**src/rtl/sat_counter.sv**
```systemverilog
// Saturating up-counter with increment enable and asynchronous clear.
module sat_counter #(
  parameter int unsigned Width = 8
) (
  input  logic             clock,
  input  logic             clear,
  input  logic             inc,
  output logic [Width-1:0] count
);

  logic [Width-1:0] count_q;

  // Count up on inc, holding once all-ones is reached.
  always_ff @(posedge clock or posedge clear) begin
    if (clear) begin
      count_q <= '0;
    end else if (inc && (count_q != {Width{1'b1}})) begin
      count_q <= count_q + 1'b1;
    end
  end

  assign count = count_q;

endmodule

```
**config.mk**
```make
export PLATFORM = ihp-sg13g2
export DESIGN_NAME = sat_counter
export DESIGN_NICKNAME = d
export VERILOG_FILES = /design/src/rtl/sat_counter.sv
export SDC_FILE = /design/constraint.sdc
export NUM_CORES = 1
export LEC_CHECK = 0
export ABC_AREA = 1
export BUFFER_PORTS_ARGS = -buffer_cell sg13g2_buf_2
export CAP_MARGIN = 5
export CORE_AREA = 18 18 81 84
export CTS_BUF_LIST = sg13g2_buf_16
export CTS_CLUSTER_SIZE = 6
export DETAILED_ROUTE_END_ITERATION = 16
export DIE_AREA = 0 0 99 102
export PLACE_DENSITY = 0.46
export SETUP_SLACK_MARGIN = 0.05
export SYNTH_ARGS = -nofsm -noshare
export SYNTH_HDL_FRONTEND = slang
export SYNTH_SLANG_ARGS = --single-unit
```
**constraint.sdc**
```tcl
create_clock -name clock -period 1 [get_ports clock]
set_clock_uncertainty 0.1 [all_clocks]
set_input_delay 0.3 -clock clock [delete_from_list [all_inputs] [get_ports clock]]
set_output_delay 0.3 -clock clock [all_outputs]
set_load 0.05 [all_outputs]
```
==> results of run 1 <==
-- per-stage QoR --
stage | setup TNS (ps) | cells | instance area (sq um) | power [mW] | util (%)
after floorplan | -1408 | 54 | 785.6 | 0.8515 | -
after global placement | 0 | 70 | 927.2 | 0.9640 | 23.12
after detailed placement | -8.418 | 70 | 927.2 | 0.9665 | 23.12
after CTS | 0 | 79 | 1147 | 1.557 | 28.60
after global routing | -187.7 | 81 | 1199 | 1.693 | 29.91
final | 0 | 81 | 1199 | 1.621 | 29.91
-- worst min-delay path, delay by kind of cell (launching register included) --
kind / cells / cell delay, ps
AO/OA/AOI/OAI: 1 / 40
buffers and inverters: 1 / 40
flip-flops: 1 / 190
-- area by class of cell --
cell class                 instances  area (sq um)  share of cell area [%]
sequential                         8         401.0                   33.43
multi-input combinational         38         357.4                   29.80
timing repair buffer              23         252.2                   21.03
clock buffer                       3         136.1                   11.35
inverter                           8         47.17                   3.933
clock inverter                     1         5.443                  0.4539
-- what timing repair did --
item / in CTS / in global routing
setup endpoints to repair: 12 / 13
pin swaps: 2 / 0
setup buffers: 5 / 2
gates resized for setup: 7 / 8
-- logic make-up (layout without fill, tap and decap cells) --
logic type             after synthesis  count (layout)  share of synthesized area (%)
AND/OR/NAND/NOR                     33              33                          36.13
flip-flops                           8               8                          50.35
buffers and inverters                8              35                          5.594
XOR/XNOR                             3               3                          5.594
AO/OA/AOI/OAI                        2               2                          2.331
-- worst paths after layout --
kind                                 startpoint  slack [ps]                    to
setup / recovery           count[1]$_DFFE_PP0P_          40  count[6]$_DFFE_PP0P_
hold reg to reg            count[7]$_DFFE_PP0P_         200  count[7]$_DFFE_PP0P_
setup reg to reg           count[1]$_DFFE_PP0P_          40  count[6]$_DFFE_PP0P_
max in group asynchronous                 clear         310  count[2]$_DFFE_PP0P_
min in group asynchronous                 clear         470  count[4]$_DFFE_PP0P_
hold / removal             count[7]$_DFFE_PP0P_         200  count[7]$_DFFE_PP0P_
-- per-layer routing --
layer	up-vias	part of all wire, %
Metal5	-	0
Metal2	171	57
Metal3	6	42
Metal1	232	-
Metal4	0	1.4
-- power breakdown --
group | total, mW | internal [mW] | switching (mW)
combinational | 0.476 | 0.206 | 0.270
clock | 0.552 | 0.438 | 0.113
sequential | 0.593 | 0.550 | 0.0430
total | 1.62 | 1.19 | 0.426
-- synthesized netlist by cell type (all sizes together) --
cell | n | area share (%)
nand3 | 7 | 8.2
o21ai | 2 | 2.3
xnor2 | 1 | 1.9
nor2b | 1 | 1.2
inv | 8 | 5.6
xor2 | 2 | 3.7
nor2 | 2 | 1.9
dfrbpq | 8 | 50
nand2 | 18 | 18
nor3 | 3 | 4.4
nand4 | 2 | 2.8
==> metrics.md, run 1 <==
| Metric | Value |
|---|---|
| Result of the run | finished clean |
| Global routing's busiest layer | Metal2 |
| Area added between synthesis and finish | 54.08% |
| Rel. slew slack | 90.99% |
| Routability congestion estimate | 0.4494 |
| Portion of the post-synthesis area used by sequential elements | 50.35% |
| Maximum number of pins on one net before global-route repair | 9 |
| Reg2reg path depth | 6 |
| Worst-path fanout max | 5 |
| Half-perimeter wire length after placement | 1.086 mm |
| Global routing usage on Metal2 | 5.548% |
| Longest Clk Path Bufs | 2 |
| Fillcell total | 280 |
| GRT Metal3 Usage | 4.125% |
| Warning count from the yosys run | 1 |
| Clk Tree Root Cell | buf_16 |
| Total routed wire length on the Metal2 layer | 890 um |
| Tcrit/Tclk final | 96.14% |
| Aggregate routed wire length | 1.566 mm |
| VDD IR max | 6850 uV |
| Worst min path class | register to register |
| Number of flip-flops under the largest register name | 8 |
| Metal4 routed WL | 22 um |
| Syn Inst Count | 54 |
| Crit Path Class | register to register |
| Number of port buffers | 10 |
| Number of stages on the worst setup path | 6 |
| Total standard cell area after synthesis | 778.4 sq um |
| Floorplan die area | 10,100 sq um |
| Via count of the first global-routing pass | 418 |
| Worst Setup End Kind | register |
| Count of cell types in the netlist | 13 |
| Share of post-route cells with drive strength above 1 | 37.04% |
| Number of design rule violations left after detail routing | 0 |
| Initial Utilization | 19.41% |
| Number of maximum-capacitance violations | 0 |
| Endpoint required time on the critical path | 900 ps |
| IO Pins | 11 |
| Leakage power summed over all cells | 182.1 nW |
| CP max-delay cell | dfrbpq_2 |
| Buffering stage count on the worst path with inverters included | 1 |
| Number of max-fanout violations in the final report | 0 |
| Most common library cell in the layout ignoring fill and taps | nand2_1 |
| Insertion delay of the later-clocked pin in the worst-skew pair | 120 ps |
| TritonCTS clock tree | built |
| Length of routed Metal3 wiring | 653 um |
| Setup slack after layout | 38.65 ps |
| Final number of setup-violating endpoints | 0 |
| Clock Sinks | 8 |
| RSZ-0062 raised after global routing | yes |
| Die Width | 99 um |
| Max incr delay on CP | 180 ps |
| Critical Path Start Type | register |
| Post-synthesis register bit count | 8 |
| Global-route usage over all layers | 2.388% |
| First-pass DRT Iterations | 4 |
| Power per unit of standard cell area | 1352 nW/um^2 |
| Drt via density | 5.049 |
| Final hold viol count | 0 |
| Tmin final | 961.4 ps |
| Synthesized area divided by synthesized cell count | 14.41 sq um |
| Average wire per cell in the routed design | 19.33 um |
| Family with the most delay on the worst path | simple AND/OR/NAND/NOR gates |
| Number of antenna cells inserted | 0 |
| Highest-count cells in the layout ignoring fill and taps | nand2_1, buf_1, buf_2 |
| Global route total overflow | 0 |
| Clock transition time at the flip-flop clock pins of the worst setup and hold paths | 20 ps |
| Standard-cell row count | 17 |
| Number of antenna violations at the first check in global routing | 0 |
| Clock buffers created by TritonCTS | 3 |
| Routed vias | 409 |
| Y dimension of the die | 102 um |
| Core area | 4010 sq um |
| First-pass GRT wire length | 2.498 mm |
| Final count of pins violating max slew | 0 |
| Max Clock Freq | 1040 MHz |
| DRC violation total after the first TritonRoute iteration | 21 |
| Hold_buf cts | 0 |
| Post-DRT Antenna Nets | 0 |
| Tapcell Cnt | 0 |
| Worst hold margin | 204.5 ps |
| Least-Margin Pin Slew | 226.0 ps |
| Number of cells on the worst hold path | 2 |
| Crit-path cells | nand2_2 > nor3_2 > buf_2 > nand4_1 > nor3_1 > nor2_1 |
| Data arrival time of the worst path | 860 ps |
| Number of nets in the finished design | 85 |
| Number of H-tree branching levels | 1 |
| Nets in the synthesized netlist | 57 |
| Worst setup slack after placement | -8.418 ps |
| Metal4 Resource Use GR | 0% |
Note: power is estimated with default switching activity, not from simulation.
==> run 2, diff against run 1 <==
--- a/config.mk
+++ b/config.mk
@@ -8,11 +8,11 @@
 export ABC_AREA = 1
 export BUFFER_PORTS_ARGS = -buffer_cell sg13g2_buf_2
 export CAP_MARGIN = 5
-export CORE_AREA = 18 18 81 84
+export CORE_AREA = 20 20 83 86
 export CTS_BUF_LIST = sg13g2_buf_16
 export CTS_CLUSTER_SIZE = 6
 export DETAILED_ROUTE_END_ITERATION = 16
-export DIE_AREA = 0 0 99 102
+export DIE_AREA = 0 0 103 106
 export PLACE_DENSITY = 0.46
 export SETUP_SLACK_MARGIN = 0.05
 export SYNTH_ARGS = -nofsm -noshare
==> run 2 against run 1 <==
First-iteration DRC count fell by 43%; critical path type unchanged; fmax fell by 1.5%; register-to-register slack barely moved; cell count fell by 4.9%; largest cell class unchanged; sequential cell count did not move; total power fell by 2.0%; clock-buffer cell count did not move.
==> metrics.md, run 2 (synthesized netlist as in run 1, its figures left out) <==
| Metric | Value |
|---|---|
| Sw Share | 26.07% (was 26.29%) |
| Final count of pins violating max slew | 0 (unchanged) |
| Metal4 routed WL | 0 um (was 22 um) |
| Startpoint of the tightest hold check path | count[3]$_DFFE_PP0P_ (was count[7]$_DFFE_PP0P_) |
| Number of max-fanout violations in the final report | 0 (unchanged) |
| Global-route usage over all layers | 2.071% (was 2.388%) |
| Worst Setup End Kind | register (unchanged) |
| Fillcell total | 266 (was 280) |
| Tmin final | 976.3 ps (was 961.4 ps) |
| Reg-to-Reg End | count[6]$_DFFE_PP0P_ (unchanged) |
| Y dimension of the die | 106 um (was 102 um) |
| Hold_buf cts | 0 (unchanged) |
| Global route total overflow | 0 (unchanged) |
| Dpl cell area | 941.7 sq um (was 927.2 sq um) |
| Clock power frac | 35.0% (was 34.1%) |
| Highest-count cells in the layout ignoring fill and taps | nand2_1, buf_2, inv_1, nand3_1, buf_1 (was nand2_1, buf_1, buf_2) |
| Setup fix buffers added after clock tree synthesis | 0 (was 5) |
| Number of flip-flops under the largest register name | 8 (unchanged) |
| IO Pins | 11 (unchanged) |
| Crit Path Class | register to register (unchanged) |
| Clock Sinks | 8 (unchanged) |
| Startpoint of the most critical register-to-register path | count[1]$_DFFE_PP0P_ (unchanged) |
| Length of routed Metal3 wiring | 798 um (was 653 um) |
| Via count of the first global-routing pass | 410 (was 418) |
| Core area | 3774 sq um (was 4010 sq um) |
| Total area of multi-input combinational cells | 350.2 sq um (was 357.4 sq um) |
| Tapcell Cnt | 0 (unchanged) |
| P_int | 1.174 mW (was 1.195 mW) |
| Number of nets in the finished design | 81 (was 85) |
| Half-perimeter wire length after placement | 1.188 mm (was 1.086 mm) |
| Aggregate routed wire length | 1.515 mm (was 1.566 mm) |
| Hold EP | count[3]$_DFFE_PP0P_ (was count[7]$_DFFE_PP0P_) |
| Tcrit/Tclk final | 97.63% (was 96.14%) |
| Finished layout cell area | 1145 sq um (was 1199 sq um) |
| Leakage power summed over all cells | 169.9 nW (was 182.1 nW) |
| Clock transition time at the flip-flop clock pins of the worst setup and hold paths | 20 ps (about the same) |
| Number of H-tree branching levels | 1 (unchanged) |
| VDD IR max | 7788 uV (was 6850 uV) |
| Clock buffers created by TritonCTS | 3 (unchanged) |
| Share of post-route cells with drive strength above 1 | 35.06% (was 37.04%) |
| First-pass DRT Iterations | 2 (was 4) |
| Final hold viol count | 0 (unchanged) |
| Routed vias | 397 (was 409) |
| Drt via density | 5.156 (was 5.049) |
| Net switching power | 0.4143 mW (was 0.4261 mW) |
| Critical Path Start Type | register (unchanged) |
| Rel. slew slack | 90.92% (was 90.99%) |
| Standard-cell row count | 16 (was 17) |
| Combinational cell fraction of total power | 28.3% (was 29.4%) |
| Number of port buffers | 10 (unchanged) |
| Result of the run | finished clean (unchanged) |
| Reg2reg path depth | 6 (unchanged) |
| FF-to-FF setup slack | 20 ps (was 40 ps) |
| Maximum number of pins on one net before global-route repair | 9 (unchanged) |
| RSZ-0062 raised after global routing | yes (unchanged) |
| TritonCTS clock tree | built (unchanged) |
| Worst setup slack after placement | 0.5017 ps (was -8.418 ps) |
| Number of design rule violations left after detail routing | 0 (unchanged) |
| Worst-path fanout max | 5 (unchanged) |
| Final number of setup-violating endpoints | 0 (unchanged) |
| Share of total power in sequential cells | 36.8% (was 36.6%) |
| Most common library cell in the layout ignoring fill and taps | nand2_1 (unchanged) |
| Post-DRT Antenna Nets | 0 (unchanged) |
| Total routed wire length on the Metal2 layer | 717 um (was 890 um) |
| Die Width | 103 um (was 99 um) |
| Origin of the worst setup path | count[1]$_DFFE_PP0P_ (unchanged) |
| Routability congestion estimate | 0.4805 (was 0.4494) |
| Floorplan die area | 10,920 sq um (was 10,100 sq um) |
| Longest Clk Path Bufs | 2 (unchanged) |
| Area added between synthesis and finish | 47.09% (was 54.08%) |
| Setup slack after layout | 23.66 ps (was 38.65 ps) |
| DRC violation total after the first TritonRoute iteration | 12 (was 21) |
| Flip-flop and latch area | 401.0 sq um (unchanged) |
| Worst min path class | register to register (unchanged) |
| Insertion delay of the later-clocked pin in the worst-skew pair | 120 ps (about the same) |
| Number of maximum-capacitance violations | 0 (unchanged) |
| Initial Utilization | 20.63% (was 19.41%) |
| Clk Tree Root Cell | buf_16 (unchanged) |
| Number of antenna violations at the first check in global routing | 0 (unchanged) |
| Number of cells on the worst hold path | 2 (unchanged) |
| First-pass GRT wire length | 2.318 mm (was 2.498 mm) |
| Max Clock Freq | 1024 MHz (was 1040 MHz) |
| Average wire per cell in the routed design | 19.68 um (was 19.33 um) |
| Number of antenna cells inserted | 0 (unchanged) |
| Endpoint required time on the critical path | 900 ps (about the same) |
| Power per unit of standard cell area | 1388 nW/um^2 (was 1352 nW/um^2) |
| Data arrival time of the worst path | 880 ps (was 860 ps) |
| Least-Margin Pin Slew | 227.6 ps (was 226.0 ps) |
run 2: routing by layer:
layer   vias to the layer above  share of wire (%)  global-route usage [%]
Metal1                      226                  -                       -
Metal2                      171                 47                   3.908
Metal3                        0                 53                   4.279
Metal4                        0                  0                       0
Metal5                        -                  0                       0
run 2: metrics by stage:
stage | utilization, % | hold WS [ps] | instances | TNS (ps) | total power [mW]
floorplan | - | 263.6 | 54 | -1408 | 0.8515
global placement | 24.95 | 190.4 | 73 | 0 | 0.9760
detailed placement | 24.95 | 193.2 | 73 | 0 | 0.9744
CTS | 29.42 | 204.3 | 77 | 0 | 1.562
global route | 30.34 | 213.6 | 77 | -250.4 | 1.652
finish | 30.34 | 198.6 | 77 | 0 | 1.589
run 2: worst max-delay path: stages, from the launching register on:
cell	delay, ps
dfrbpq_2	180
nand2_2	60
nor3_2	90
buf_2	130
nand4_1	160
nor3_2	100
nor2_1	40
run 2: cell type report:
type                    instances  share of cell area [%]
clock buffers                   3                   11.89
clock inverters                 1                  0.4754
inverters                       8                   4.120
multi-input cells              38                   30.59
flip-flops and latches          8                   35.02
repair buffers                 19                   17.91
run 2: how the worst max path moves through the flow:
stage,endpoint,slack (ps)
2_1_floorplan,count[5]$_DFFE_PP0P_,-240
3_5_place_dp,count[6]$_DFFE_PP0P_,0.5
4_1_cts,count[1]$_DFFE_PP0P_,30
6_report,count[6]$_DFFE_PP0P_,20
3_3_place_gp,count[6]$_DFFE_PP0P_,20
5_1_grt,count[7]$_DFFE_PP0P_,-40
run 2: power groups by stage:
stage	Clock (mW)	Sequential [mW]	Combinational, mW
3_3_place_gp	0	0.584	0.392
6_report	0.556	0.584	0.449
5_1_grt	0.578	0.590	0.484
2_1_floorplan	0	0.729	0.123
3_5_place_dp	0	0.583	0.391
4_1_cts	0.566	0.583	0.413
run 2: repair_timing:
action	4_1_cts	5_1_grt
cloned	0	0
resized for setup	7	6
setup endpoints to repair	11	10
pin swaps	1	4
==> run 3, diff against run 2 <==
--- a/config.mk
+++ b/config.mk
@@ -8,12 +8,14 @@
 export ABC_AREA = 1
 export BUFFER_PORTS_ARGS = -buffer_cell sg13g2_buf_2
 export CAP_MARGIN = 5
+export CELL_PAD_IN_SITES_DETAIL_PLACEMENT = 2
+export CELL_PAD_IN_SITES_GLOBAL_PLACEMENT = 2
 export CORE_AREA = 20 20 83 86
 export CTS_BUF_LIST = sg13g2_buf_16
-export CTS_CLUSTER_SIZE = 6
 export DETAILED_ROUTE_END_ITERATION = 16
 export DIE_AREA = 0 0 103 106
-export PLACE_DENSITY = 0.46
+export GPL_TIMING_DRIVEN = 0
+export PLACE_DENSITY = 0.63
 export SETUP_SLACK_MARGIN = 0.05
 export SYNTH_ARGS = -nofsm -noshare
 export SYNTH_HDL_FRONTEND = slang
==> run 3 against run 2 <==
The flow now finishes with violations (setup timing); utilization up 0.38 points; via count up 5.5%; register-to-register slack worse by 70 ps; largest cell class unchanged; sequential cell count unchanged; highest routed layer unchanged; critical endpoint is now count[7]$_DFFE_PP0P_; critical path type unchanged; sequential share of layout area down 0.44 points; die area unchanged.
==> metrics.md, run 3 (synthesized netlist as in run 1, its figures left out) <==
| Metric | Value |
|---|---|
| Average wire per cell in the routed design | 24.82 um (was 19.68 um) |
| Y dimension of the die | 106 um (unchanged) |
| DRC violation total after the first TritonRoute iteration | 18 (was 12) |
| Worst Setup End Kind | register (unchanged) |
| Routed vias | 419 (was 397) |
| Setup Total Neg Slack | -273.2 ps (was 0 ps) |
| Number of design rule violations left after detail routing | 0 (unchanged) |
| VDD IR max | 11,760 uV (was 7788 uV) |
| Share of total power in sequential cells | 36.8% (about the same) |
| Number of maximum-capacitance violations | 0 (unchanged) |
| Rel. slew slack | 90.41% (was 90.92%) |
| Longest Clk Path Bufs | 2 (unchanged) |
| Number of standard cells in the final layout excluding fillers | 77 (unchanged) |
| Dpl cell area | 876.4 sq um (was 941.7 sq um) |
| Least-Margin Pin Slew | 240.5 ps (was 227.6 ps) |
| Leakage power summed over all cells | 165.9 nW (was 169.9 nW) |
| RSZ-0062 raised after global routing | yes (unchanged) |
| Critical Path Start Type | register (unchanged) |
| First-pass GRT wire length | 3.096 mm (was 2.318 mm) |
| P_int | 1.185 mW (was 1.174 mW) |
| Number of max-fanout violations in the final report | 0 (unchanged) |
| Aggregate routed wire length | 1.911 mm (was 1.515 mm) |
| Half-perimeter wire length after placement | 1.329 mm (was 1.188 mm) |
| Maximum number of pins on one net before global-route repair | 9 (unchanged) |
| Failing checks | setup timing |
| Number of port buffers | 10 (unchanged) |
| Most common library cell in the layout ignoring fill and taps | nand2_1 (unchanged) |
| Final count of pins violating max slew | 0 (unchanged) |
| Number of cells on the worst hold path | 2 (unchanged) |
| Max Clock Freq | 957.7 MHz (was 1024 MHz) |
| Core area | 3774 sq um (unchanged) |
| Worst-path fanout max | 3 (was 5) |
| Tapcell Cnt | 0 (unchanged) |
| Startpoint of the most critical register-to-register path | count[1]$_DFFE_PP0P_ (unchanged) |
| Initial Utilization | 20.63% (unchanged) |
| Share of post-route cells with drive strength above 1 | 37.66% (was 35.06%) |
| Clock transition time at the flip-flop clock pins of the worst setup and hold paths | 20 ps (about the same) |
| Number of H-tree branching levels | 1 (unchanged) |
| Clock buffers created by TritonCTS | 3 (unchanged) |
| First-pass DRT Iterations | 2 (unchanged) |
| Count of placed standard cells including taps | 64 (was 73) |
| Highest-count cells in the layout ignoring fill and taps | nand2_1, buf_2, inv_1, nand3_1, buf_1 (unchanged) |
| Crit Path Class | register to register (unchanged) |
| Setup slack after layout | -44.14 ps (was 23.66 ps) |
| Number of flip-flops under the largest register name | 8 (unchanged) |
| Insertion delay of the later-clocked pin in the worst-skew pair | 120 ps (about the same) |
| Clk Tree Root Cell | buf_16 (unchanged) |
| Reg-to-Reg End | count[7]$_DFFE_PP0P_ (was count[6]$_DFFE_PP0P_) |
| Data arrival time of the worst path | 930 ps (was 880 ps) |
| Final number of setup-violating endpoints | 8 (was 0) |
| Number of antenna cells inserted | 0 (unchanged) |
| Post-DRT Antenna Nets | 0 (unchanged) |
| Area added between synthesis and finish | 48.95% (was 47.09%) |
| Floorplan die area | 10,920 sq um (unchanged) |
| Routability congestion estimate | 0.5025 (was 0.4805) |
| Result of the run | finished, violations left (was finished clean) |
| Final hold viol count | 0 (unchanged) |
| Global route total overflow | 0 (unchanged) |
| Drt via density | 5.442 (was 5.156) |
| Clock power frac | 34.1% (was 35.0%) |
| Fillcell total | 283 (was 266) |
| FF-to-FF setup slack | -40 ps (was 20 ps) |
| Worst setup slack after placement | -452.2 ps (was 0.5017 ps) |
| Via count of the first global-routing pass | 494 (was 410) |
| Tcrit/Tclk final | 104.4% (was 97.63%) |
| Total area of multi-input combinational cells | 357.4 sq um (was 350.2 sq um) |
| Finished layout cell area | 1159 sq um (was 1145 sq um) |
| Standard-cell row count | 16 (unchanged) |
| TritonCTS clock tree | built (unchanged) |
| Global-route usage over all layers | 2.736% (was 2.071%) |
| Endpoint required time on the critical path | 890 ps (was 900 ps) |
| Overall power | 1.621 mW (was 1.589 mW) |
| Number of antenna violations at the first check in global routing | 0 (unchanged) |
| Tmin final | 1044 ps (was 976.3 ps) |
| Sw Share | 26.85% (was 26.07%) |
| Util after Layout | 30.72% (was 30.34%) |
| Worst min path class | register to register (unchanged) |
| Combinational cell fraction of total power | 29.1% (was 28.3%) |
| IO Pins | 11 (unchanged) |
| Clock Sinks | 8 (unchanged) |
| Power per unit of standard cell area | 1398 nW/um^2 (was 1388 nW/um^2) |
| Hold EP | count[3]$_DFFE_PP0P_ (unchanged) |
| Reg2reg path depth | 6 (unchanged) |
| Flip-flop and latch area | 401.0 sq um (unchanged) |
| Worst hold margin | 210.2 ps (was 198.6 ps) |
| Net switching power | 0.4352 mW (was 0.4143 mW) |
| Die Width | 103 um (unchanged) |
| Startpoint of the tightest hold check path | count[3]$_DFFE_PP0P_ (unchanged) |
| Number of nets in the finished design | 82 (was 81) |
[run 3: cell types whose count changed in the layout (fill, tap and decap cells not counted)]
cell	delta
nand2_2	+2
nand2_1	-2
inv_2	-1
buf_4	+1
[run 3: final cells by class]
| cell class | count | share of cell area [%] |
|---|---|---|
| clock buffer | 3 | 11.74 |
| sequential | 8 | 34.59 |
| timing repair buffer | 20 | 18.94 |
| inverter | 8 | 3.912 |
| multi-input combinational | 38 | 30.83 |
[run 3: worst max path at each step]
stage | cells after the start | start | slack [ps] | endpoint
after floorplan | 6 | count[1]$_DFFE_PP0P_ | -240 | count[5]$_DFFE_PP0P_
after global placement | 6 | count[0]$_DFFE_PP0P_ | -400 | count[5]$_DFFE_PP0P_
after detailed placement | 6 | count[0]$_DFFE_PP0P_ | -450 | count[5]$_DFFE_PP0P_
after CTS | 6 | count[1]$_DFFE_PP0P_ | -20 | count[7]$_DFFE_PP0P_
after global routing | 6 | count[0]$_DFFE_PP0P_ | -140 | count[7]$_DFFE_PP0P_
final | 6 | count[1]$_DFFE_PP0P_ | -40 | count[7]$_DFFE_PP0P_
[run 3: power groups by stage]
| stage | registers (mW) | logic [mW] | clock network (mW) |
|---|---|---|---|
| global placement | 0.612 | 0.337 | 0 |
| global route | 0.606 | 0.510 | 0.573 |
| finish | 0.596 | 0.472 | 0.553 |
| floorplan | 0.729 | 0.123 | 0 |
| CTS | 0.593 | 0.455 | 0.554 |
| detailed placement | 0.613 | 0.345 | 0 |
[run 3: worst max-delay path, cell delays in order, from the launching register on]
cell,delay (ps)
dfrbpq_2,190
nand2_2,60
nor3_2,130
buf_2,120
nand4_1,130
buf_1,110
o21ai_1,80
[run 3: repair_timing]
action,in CTS,in global routing
gates resized for setup,8,6
setup endpoints to repair,9,13
setup buffers,8,2
pin swaps,7,6
hold buffers,0,0
[run 3: per-layer routing]
metal	share of wire [%]	GRT usage (%)	wire (um)
Metal2	52	6.391	1003
Metal3	48	4.773	908
Metal4	0	0	0
Metal5	0	0	0
